$ cat src/rtl/barrett_2237_pkg.sv
// barrett_2237_pkg: constants and residue type for the mod-2237 Barrett reducer.
package barrett_2237_pkg;
  localparam int unsigned Q = 2237;
  localparam int unsigned K = 12;
  localparam int unsigned M = 7499;
  localparam int unsigned IN_W = 23;
  localparam int unsigned Q1_W = 12;
  localparam int unsigned Q2_W = 25;
  localparam int unsigned R_W = 14;
  typedef logic [K-1:0] residue_t;
endpackage

$ cat src/rtl/barrett_for_2237_if.sv
// barrett_for_2237_if: operand in / residue out bundle for the reducer.
interface barrett_for_2237_if;
  import barrett_2237_pkg::*;
  logic [IN_W-1:0] din_a;
  residue_t dout_r;
  modport master (output din_a, input dout_r);
  modport slave (input din_a, output dout_r);
endinterface

$ cat src/rtl/barrett_2237_core.sv
// barrett_2237_core: combinational x mod 2237 via Barrett estimate and two corrections.
module barrett_2237_core
  import barrett_2237_pkg::*;
(
  input  logic [IN_W-1:0] x,
  output residue_t        r
);
  logic [Q1_W-1:0] q1;
  logic [Q2_W-1:0] q2;
  logic [Q1_W-1:0] q3;
  logic [IN_W-1:0] q3q;
  logic [R_W-1:0] r0, r1;
  always_comb begin
    q1 = x[IN_W-1:K-1];
    q2 = Q2_W'(q1) * Q2_W'(M);
    q3 = Q1_W'(q2 >> (K + 1));
    q3q = IN_W'(q3) * IN_W'(Q);
    // estimate undershoots by at most 2Q, so r0 fits in 14 bits
    r0 = R_W'(x - q3q);
    r1 = (r0 >= R_W'(Q)) ? r0 - R_W'(Q) : r0;
    r = K'((r1 >= R_W'(Q)) ? r1 - R_W'(Q) : r1);
  end
endmodule

$ cat src/rtl/barrett_for_2237.sv
// barrett_for_2237: registered mod-2237 reducer, one result per clock, latency 1.
module barrett_for_2237
  import barrett_2237_pkg::*;
(
  input  logic                  clk,
  input  logic                  rst,
  barrett_for_2237_if.slave     bus
);
  residue_t res, dout_d, dout_q;
  barrett_2237_core u_core (.x(bus.din_a), .r(res));
  always_comb dout_d = rst ? '0 : res;
  always_ff @(posedge clk) dout_q <= dout_d;
  assign bus.dout_r = dout_q;
endmodule

$ cat src/flat_wrapper.sv
// flat-port wrapper written by rule: the top's interface ports become plain ports
module barrett_for_2237_flat import barrett_2237_pkg::*;
  (clk, rst, bus_din_a, bus_dout_r);
  barrett_for_2237_if bus_i ();
  input  logic clk;
  input  logic rst;
  input wire logic [$bits(bus_i.din_a)-1:0] bus_din_a;
  output wire logic [$bits(bus_i.dout_r)-1:0] bus_dout_r;
  assign bus_i.din_a = bus_din_a;
  assign bus_dout_r = bus_i.dout_r;
  barrett_for_2237 u_core (.clk(clk), .rst(rst), .bus(bus_i));
endmodule
$ cat config.mk
export PLATFORM = ihp-sg13g2
export DESIGN_NAME = barrett_for_2237_flat
export DESIGN_NICKNAME = d
export VERILOG_FILES = /design/src/rtl/barrett_2237_pkg.sv /design/src/rtl/barrett_for_2237_if.sv /design/src/rtl/barrett_2237_core.sv /design/src/rtl/barrett_for_2237.sv /design/src/flat_wrapper.sv
export SDC_FILE = /design/constraint.sdc
export NUM_CORES = 1
export LEC_CHECK = 0
export BUFFER_PORTS_ARGS = -buffer_cell sg13g2_buf_2
export CAP_MARGIN = 20
export CORE_MARGIN = 20
export CORE_UTILIZATION = 64
export DETAILED_ROUTE_END_ITERATION = 12
export GPL_TIMING_DRIVEN = 0
export MAX_ROUTING_LAYER = Metal4
export PLACE_DENSITY = 0.78
export SLEW_MARGIN = 20
export SYNTH_ARGS = -nofsm -noshare
export SYNTH_HDL_FRONTEND = slang
export SYNTH_SLANG_ARGS = --single-unit
$ cat constraint.sdc
create_clock -name clk -period 11.3 [get_ports clk]
set_clock_uncertainty 0.2 [all_clocks]
set_input_delay 1.13 -clock clk [delete_from_list [all_inputs] [get_ports clk]]
set_output_delay 1.13 -clock clk [all_outputs]
set_load 0.02 [all_outputs]
==> flow_summary.ini, run 1 <==
[outcome]
status = finished clean

[hold_path]
hold_depth = 3
worstHoldStart = rst
hold_end = u_core.bus.dout_r[8]
hp-class = in2reg

[timing]
finalCritPeriodShare = 0.860
worst_slack_ns = 1.58
final-hold-violation-count = 0
drv_fanout = 0
rsz0062_at_grt = false
finalMaxSlewViolations = 0
worst_pin_slew_ns = 0.695
slew_headroom = 0.723
tns_ns = 0
period_minus_slack_ns = 9.72
setup_viol = 0
timing.fmax_ghz = 0.103

[place]
routabilityCongestion = 0.632
dp_cells = 1789
numPortBuffers = 21
place_area_um2 = 19100
pre_cts_slack_ns = 1.65
dpl.hpwl_um = 37300

[routing]
wl_per_cell_um = 24.6
route.metal3.wl_um = 19900
routed_wl_um = 44100
drc = 0
dr.pass1.iters = 5
antenna_left = 0
drt-metal2-wl_um = 20400
wl_metal4_um = 3810
vias_per_cell = 6.68
first_iter_violations = 822
vias = 12000

[cells_and_area]
largest_reg_flops = 12
fin_nets = 1819
areaGrowthSynthToFinish_pct = 5.22
layout_commonest_cell = buf_1
fill_cells = 1561
stdcell_area_um2 = 19200
drive_above_1_share = 0.112
instances_no_fill = 1792
multiInputGateArea_um2 = 14800
regArea_um2 = 588
antenna_cells = 0
final_cell_mix = buf_1, xnor2_1, o21ai_1

[floorplan]
initial_core_util = 0.665
io_pins = 37
dieArea_um2 = 43600
dieWidth_um = 209
die_h_um = 209
rows = 43
tapCellCount = 0
core_region_area_um2 = 27400

[critical_path]
worstSetupPathType = in2reg
worst_path_largest_cell_delay_ns = 0.28
critPathSlowestCell = xnor2_1
path_max_fanout = 8
cp.arrival_ns = 9.52
cpMostUsedCell = a221oi_1
cp-end-kind = flip-flop
required_ns = 11.10
start_kind = primary input

[clock_tree]
post-cts-setup-buffers = 0
clk_pin_slew_ns = 0.02
ctsRootBufferMaster = buf_8
htreeDepth = 1
hold_buffers = 0
numCtsBuffers = 3
cts_tree = done
cts.sinks = 12
cts_resized = 0
cts_max_path_buffers = 2

[global_route]
grt_pass1_wl_um = 69200
grt_start_max_net_pins = 9
overflow = 0
track_usage = 0.182
grt_pass1_vias = 11100
antenna_found_initial = 0

[synth]
synth_area_um2 = 18200
yosysSeqAreaShare = 0.0323
synth_area_per_cell_um2 = 10.9
yosys_warnings = 1
ys_types = 45
ys_ff_latch = 12
syn_inst = 1673

[flow_run]
drv_cap = 0
## cell type report
cell class,count,share of cell area
plain buffers,212,0.133
clock buffers,3,0.00369
tie cells,12,0.00454
inverters,43,0.0127
repair buffers,105,0.0417
flip-flops and latches,12,0.0307
multi-input cells,1405,0.773
## metrics by stage
step | utilization | hold slack (ns)
floorplan | - | 1.06
global placement | 0.675 | 1.16
detailed placement | 0.698 | 1.16
CTS | 0.700 | 1.03
global route | 0.700 | 1.04
finish | 0.700 | 1.03
## critical path: cells and delay by family
family / cells / cell delay [ns]
and+or+nand+nor: 13 / 1.69
xor gates and xnor gates: 2 / 0.46
buffers and inverters: 26 / 3.61
AOI/OAI and AO/OA: 19 / 2.63
## logic make-up (layout without fill, tap and decap cells)
logic type             Yosys count  after routing  share of synthesized area
AO/OA/AOI/OAI                  436            436                      0.252
XOR/XNOR                       206            206                      0.164
buffers and inverters          255            363                      0.154
flip-flops                      12             12                     0.0323
multiplexers                    43             43                     0.0430
other                            1             12                   0.000398
AND/OR/NAND/NOR                720            720                      0.355
## worst max-delay path by stage
stage                        startpoint                    to  cells after the start
after global routing      bus_din_a[17]  u_core.bus.dout_r[4]                     60
after CTS                 bus_din_a[17]  u_core.bus.dout_r[4]                     60
after floorplan           bus_din_a[14]  u_core.bus.dout_r[4]                     52
after global placement    bus_din_a[21]  u_core.bus.dout_r[4]                     52
after detailed placement  bus_din_a[17]  u_core.bus.dout_r[4]                     60
final                     bus_din_a[17]  u_core.bus.dout_r[4]                     60
## cells in the mapped netlist (all sizes together)
library cell | instances | share of area
buf | 212 | 0.14
or3 | 14 | 0.0098
inv | 43 | 0.013
tiehi | 1 | 0.00040
and3 | 21 | 0.015
or2 | 34 | 0.017
nor2 | 169 | 0.070
o21ai | 160 | 0.080
dfrbpq | 12 | 0.032
nor4 | 20 | 0.013
xnor2 | 160 | 0.13
a22oi | 49 | 0.029
nand3b | 18 | 0.013
xor2 | 46 | 0.037
a21o | 53 | 0.037
a21oi | 118 | 0.061
a221oi | 56 | 0.045
and4 | 12 | 0.0096
nand2 | 147 | 0.059
nand3 | 63 | 0.031
nand2b | 53 | 0.027
nor3 | 55 | 0.029
or4 | 6 | 0.0048
nor2b | 44 | 0.023
nand4 | 18 | 0.011
mux2 | 43 | 0.043
and2 | 46 | 0.023
## metal layers
| layer | vias up | GRT usage | share of wire |
|---|---|---|---|
| Metal1 | 5978 | - | - |
| Metal2 | 5372 | 0.317 | 0.46 |
| Metal3 | 619 | 0.211 | 0.45 |
| Metal4 | 0 | 0.0103 | 0.086 |
| Metal5 | - | - | 0 |
Power of run 1 is left out: the tool's default activity adds up to more than one toggle a clock period on the data nets, which glitch-free logic cannot reach.
==> run 2, diff against run 1 <==
--- a/config.mk
+++ b/config.mk
@@ -5,6 +5,7 @@
 export SDC_FILE = /design/constraint.sdc
 export NUM_CORES = 1
 export LEC_CHECK = 0
+export ABC_AREA = 1
 export BUFFER_PORTS_ARGS = -buffer_cell sg13g2_buf_2
 export CAP_MARGIN = 20
 export CORE_MARGIN = 20
@@ -12,7 +13,7 @@
 export DETAILED_ROUTE_END_ITERATION = 12
 export GPL_TIMING_DRIVEN = 0
 export MAX_ROUTING_LAYER = Metal4
-export PLACE_DENSITY = 0.78
+export PLACE_DENSITY = 0.79
 export SLEW_MARGIN = 20
 export SYNTH_ARGS = -nofsm -noshare
 export SYNTH_HDL_FRONTEND = slang
==> constraint.sdc (replaced) <==
create_clock -name clk -period 11.04 [get_ports clk]
set_clock_uncertainty 0.2 [all_clocks]
set_input_delay 1.104 -clock clk [delete_from_list [all_inputs] [get_ports clk]]
set_output_delay 1.104 -clock clk [all_outputs]
set_load 0.02 [all_outputs]
==> run 2 against run 1 <==
Flip-flop and latch count did not move. Routed wire length fell by 53%. Critical endpoint unchanged. Critical path depth rose by 4. Via count fell by 41%. Final cell count fell by 27%. Area after synthesis fell by 34%. Critical path type unchanged. Highest routed layer unchanged.
==> flow_summary.ini, run 2 <==
[timing]
setup_viol = 0
period_minus_slack_ns = 7.17
whs_ns = 0.903
finalMaxSlewViolations = 0
final-hold-violation-count = 0
slew_headroom = 0.845
tns_ns = 0
timing.fmax_ghz = 0.139
rsz0062_at_grt = false
finalCritPeriodShare = 0.649
worst_pin_slew_ns = 0.390
drv_fanout = 0

[cells_and_area]
fin_nets = 1338
drive_above_1_share = 0.131
areaGrowthSynthToFinish_pct = 3.52
instances_no_fill = 1311
final_cell_mix = nand2_1, inv_1, nand3_1
layout_commonest_cell = nand2_1
stdcell_area_um2 = 12500
antenna_cells = 0
largest_reg_flops = 12

[global_route]
antenna_found_initial = 0
grtUsagemetal4 = 0.000581
grt_use_metal3 = 0.152
grt-busiest-layer = Metal2
grt_start_max_net_pins = 9
overflow = 0
grt_util_metal2 = 0.212
grt_pass1_vias = 7016
grt_pass1_wl_um = 35700
track_usage = 0.125

[synth]
synth_top_area_cell = nand2_1
synth_area_um2 = 12100
synth_area_per_cell_um2 = 9.57
ys_ff_latch = 12
ys_types = 36
syn_inst = 1262
yosys.area.top_type_share = 0.170
yosys-top-cells-area = nand2_1, xnor2_1, nand3_1, inv_1, nand2_2
yosysSeqAreaShare = 0.0487
ys_top_cells_by_count = nand2_1, inv_1, nand3_1
yosysMostFrequentCell = nand2_1
yosys_warnings = 1
synth-main-ff-cell = dfrbpq_1

[floorplan]
initial_core_util = 0.667
die_h_um = 177
core_region_area_um2 = 18100
tapCellCount = 0
dieArea_um2 = 31400
io_pins = 37
dieWidth_um = 177
rows = 35

[routing]
wl_per_cell_um = 15.9
dr.pass1.iters = 5
routed_wl_um = 20800
vias_per_cell = 5.42
first_iter_violations = 231
antenna_left = 0
vias = 7103
drc = 0

[critical_path]
path_buf_inv = 13
cp.arrival_ns = 7.03
cp_top_family = simple AND/OR/NAND/NOR gates
start_kind = primary input
path_max_fanout = 8
worstSetupPathType = in2reg
required_ns = 10.90
critPathSlowestCell = xnor2_1
worst_path_largest_cell_delay_ns = 0.26
cpMostUsedCell = nand2_2
cp-end-kind = flip-flop

[hold_path]
hold_depth = 2
hp-class = in2reg
worstHoldStart = rst
hold_end = u_core.bus.dout_r[8]

[clock_tree]
cts_tree = done
htreeDepth = 1
post-cts-setup-buffers = 0
clk_pin_slew_ns = 0.04
cts_max_path_buffers = 2
hold_buffers = 0
numCtsBuffers = 3
ctsRootBufferMaster = buf_4
cts.sinks = 12
cts_resized = 0

[place]
routabilityCongestion = 0.581
place_area_um2 = 12500
numPortBuffers = 26
dpl.hpwl_um = 18600
dp_cells = 1308

[flow_run]
drv_cap = 0

[outcome]
status = finished clean
-- run 2: cell types whose count changed in the layout (fill, tap and decap cells not counted), moves of 45 or more --
| cell | before | now |
|---|---|---|
| buf_1 | 166 | 9 |
| nand2_2 | 3 | 77 |
| a221oi_1 | 56 | 1 |
| nor2_1 | 158 | 104 |
| nand3_1 | 63 | 163 |
| o21ai_1 | 160 | 18 |
| a21o_1 | 52 | 4 |
| inv_1 | 40 | 163 |
| buf_2 | 80 | 32 |
| nand2_1 | 144 | 282 |
| a22oi_1 | 49 | 4 |
-- run 2: area by class of cell --
cell class	instances	area, um2
timing repair buffer	35	301
inverter	178	1010
sequential	12	588
clock buffer	3	43.5
tie	12	87.1
buffer	22	394
fill	1073	5600
multi-input combinational	1049	10100
-- run 2: layer usage --
metal   vias to the layer above  wire (um)
Metal5                        -          0
Metal1                     4021          -
Metal3                       78       9620
Metal2                     3004      10900
Metal4                        0        326
-- run 2: cell families (layout without fill, tap and decap cells) --
group / after synthesis / count (layout) / synth area share
XOR/XNOR: 173 / 173 / 0.208
AND/OR/NAND/NOR: 762 / 762 / 0.535
flip-flops: 12 / 12 / 0.0487
buffers and inverters: 200 / 238 / 0.116
other: 1 / 12 / 0.000601
AO/OA/AOI/OAI: 114 / 114 / 0.0915
-- run 2: worst max-delay path by stage --
stage,from,to,slack (ns),depth (start not counted)
2_1_floorplan,bus_din_a[22],u_core.bus.dout_r[4],5.01,56
3_3_place_gp,bus_din_a[20],u_core.bus.dout_r[4],4.24,57
3_5_place_dp,bus_din_a[20],u_core.bus.dout_r[4],3.74,63
4_1_cts,bus_din_a[20],u_core.bus.dout_r[4],3.91,63
5_1_grt,bus_din_a[20],u_core.bus.dout_r[4],3.06,63
6_report,bus_din_a[20],u_core.bus.dout_r[4],3.87,64
-- run 2: through the flow --
| stage | setup slack [ns] | utilization |
|---|---|---|
| 6_report | 3.87 | 0.690 |
| 5_1_grt | 3.06 | 0.690 |
| 4_1_cts | 3.91 | 0.690 |
| 3_5_place_dp | 3.74 | 0.688 |
| 3_3_place_gp | 4.24 | 0.684 |
| 2_1_floorplan | 5.01 | - |
Power of run 2 is left out for the same reason.
==> run 3, diff against run 2 <==
==> constraint.sdc (replaced) <==
create_clock -name clk -period 6.8 [get_ports clk]
set_clock_uncertainty 0.2 [all_clocks]
set_input_delay 0.68 -clock clk [delete_from_list [all_inputs] [get_ports clk]]
set_output_delay 0.68 -clock clk [all_outputs]
set_load 0.02 [all_outputs]
==> run 3 against run 2 <==
Worst setup slack got worse by 3.5 ns. Count of clock-buffer cells in the layout unchanged. Final area increased by 5.4%. Die area unchanged. Sequential share of layout area decreased by 0.24 points. Via count increased by 3.9%. Critical path depth decreased by 2.
==> flow_summary.ini, run 3 (synthesis gave the netlist of run 2 again) <==
[outcome]
status = finished clean

[cells_and_area]
layout_commonest_cell = nand2_1
largest_reg_flops = 12
fin_nets = 1398
antenna_cells = 0
drive_above_1_share = 0.158
final_core_util = 0.728
final_cell_mix = nand2_1, nand3_1, inv_1
areaGrowthSynthToFinish_pct = 9.08
fill_cells = 1021

[floorplan]
initial_core_util = 0.667
dieWidth_um = 177
die_h_um = 177
rows = 35
io_pins = 37
dieArea_um2 = 31400
core_region_area_um2 = 18100
tapCellCount = 0

[timing]
worst_pin_slew_ns = 0.294
final-hold-violation-count = 0
timing.fmax_ghz = 0.155
period_minus_slack_ns = 6.45
finalCritPeriodShare = 0.949
worst_slack_ns = 0.346
whs_ns = 0.476
slew_headroom = 0.883
finalMaxSlewViolations = 0
drv_fanout = 0
setup_viol = 0

[clock_tree]
cts_max_path_buffers = 2
cts.sinks = 12
numCtsBuffers = 3
clk_pin_slew_ns = 0.04
htreeDepth = 1
cts_tree = done
ctsRootBufferMaster = buf_4
hold_buffers = 0

[place]
routabilityCongestion = 0.581
dpl.hpwl_um = 18600
pre_cts_slack_ns = -0.0728
numPortBuffers = 26

[routing]
routed_wl_um = 22000
drc = 0
wl_per_cell_um = 16.0
first_iter_violations = 280
dr.pass1.iters = 5
antenna_left = 0
vias = 7381
vias_per_cell = 5.38

[global_route]
overflow = 0
grt_pass1_wl_um = 35700
grt_pass1_vias = 7016
grt_start_max_net_pins = 9
antenna_found_initial = 0
track_usage = 0.125

[hold_path]
worstHoldStart = rst
hold_end = u_core.bus.dout_r[8]
hold_depth = 2
hp-class = in2reg

[flow_run]
drv_cap = 0

[critical_path]
worstSetupPathType = in2reg
cp-end-kind = flip-flop
worst_path_largest_cell_delay_ns = 0.21
critPathSlowestCell = xor2_1
cp.arrival_ns = 6.31
required_ns = 6.66
path_max_fanout = 8
start_kind = primary input
cpMostUsedCell = nand2_2
## run 3: worst max-delay path: cells and delay by family
family        cells  cell delay (ns)
xor+xnor         13             1.97
buf+inv          12             1.00
simple gates     37             2.61
## run 3: per-stage QoR
stage | setup TNS [ns] | area (um2) | instances
after detailed placement | -0.0845 | 12500 | 1308
final | 0 | 13200 | 1371
after CTS | 0 | 12500 | 1311
after global routing | -0.542 | 13200 | 1371
after floorplan | 0 | 12200 | 1273
after global placement | 0 | 12400 | 1299
## run 3: repair_timing
action | in CTS | in global routing
resized for setup | 0 | 44
endpoints found under the setup margin | 0 | 11
setup buffers | 0 | 60
## run 3: how the worst max path moves through the flow
stage / end / depth (start not counted) / startpoint / slack (ns)
finish: u_core.bus.dout_r[4] / 62 / bus_din_a[20] / 0.35
global route: u_core.bus.dout_r[4] / 69 / bus_din_a[20] / -0.13
floorplan: u_core.bus.dout_r[4] / 56 / bus_din_a[22] / 1.20
CTS: u_core.bus.dout_r[4] / 63 / bus_din_a[20] / 0.09
detailed placement: u_core.bus.dout_r[4] / 63 / bus_din_a[20] / -0.07
global placement: u_core.bus.dout_r[4] / 57 / bus_din_a[20] / 0.43
## run 3: layer usage
metal | track usage | vias up | routed length (um)
Metal5 | - | - | 0
Metal3 | 0.152 | 101 | 9890
Metal2 | 0.212 | 3134 | 11600
Metal4 | 0.000581 | 0 | 480
Metal1 | - | 4146 | -
## run 3: layout make-up
cell class,instances,area [um2],area share
multi-input cells,1049,10200,0.773
inverters,178,1010,0.0766
repair buffers,95,847,0.0644
flip-flops and latches,12,588,0.0446
plain buffers,22,408,0.0310
tie cells,12,87.1,0.00661
clock buffers,3,43.5,0.00331
Power of run 3 is left out for the same reason.
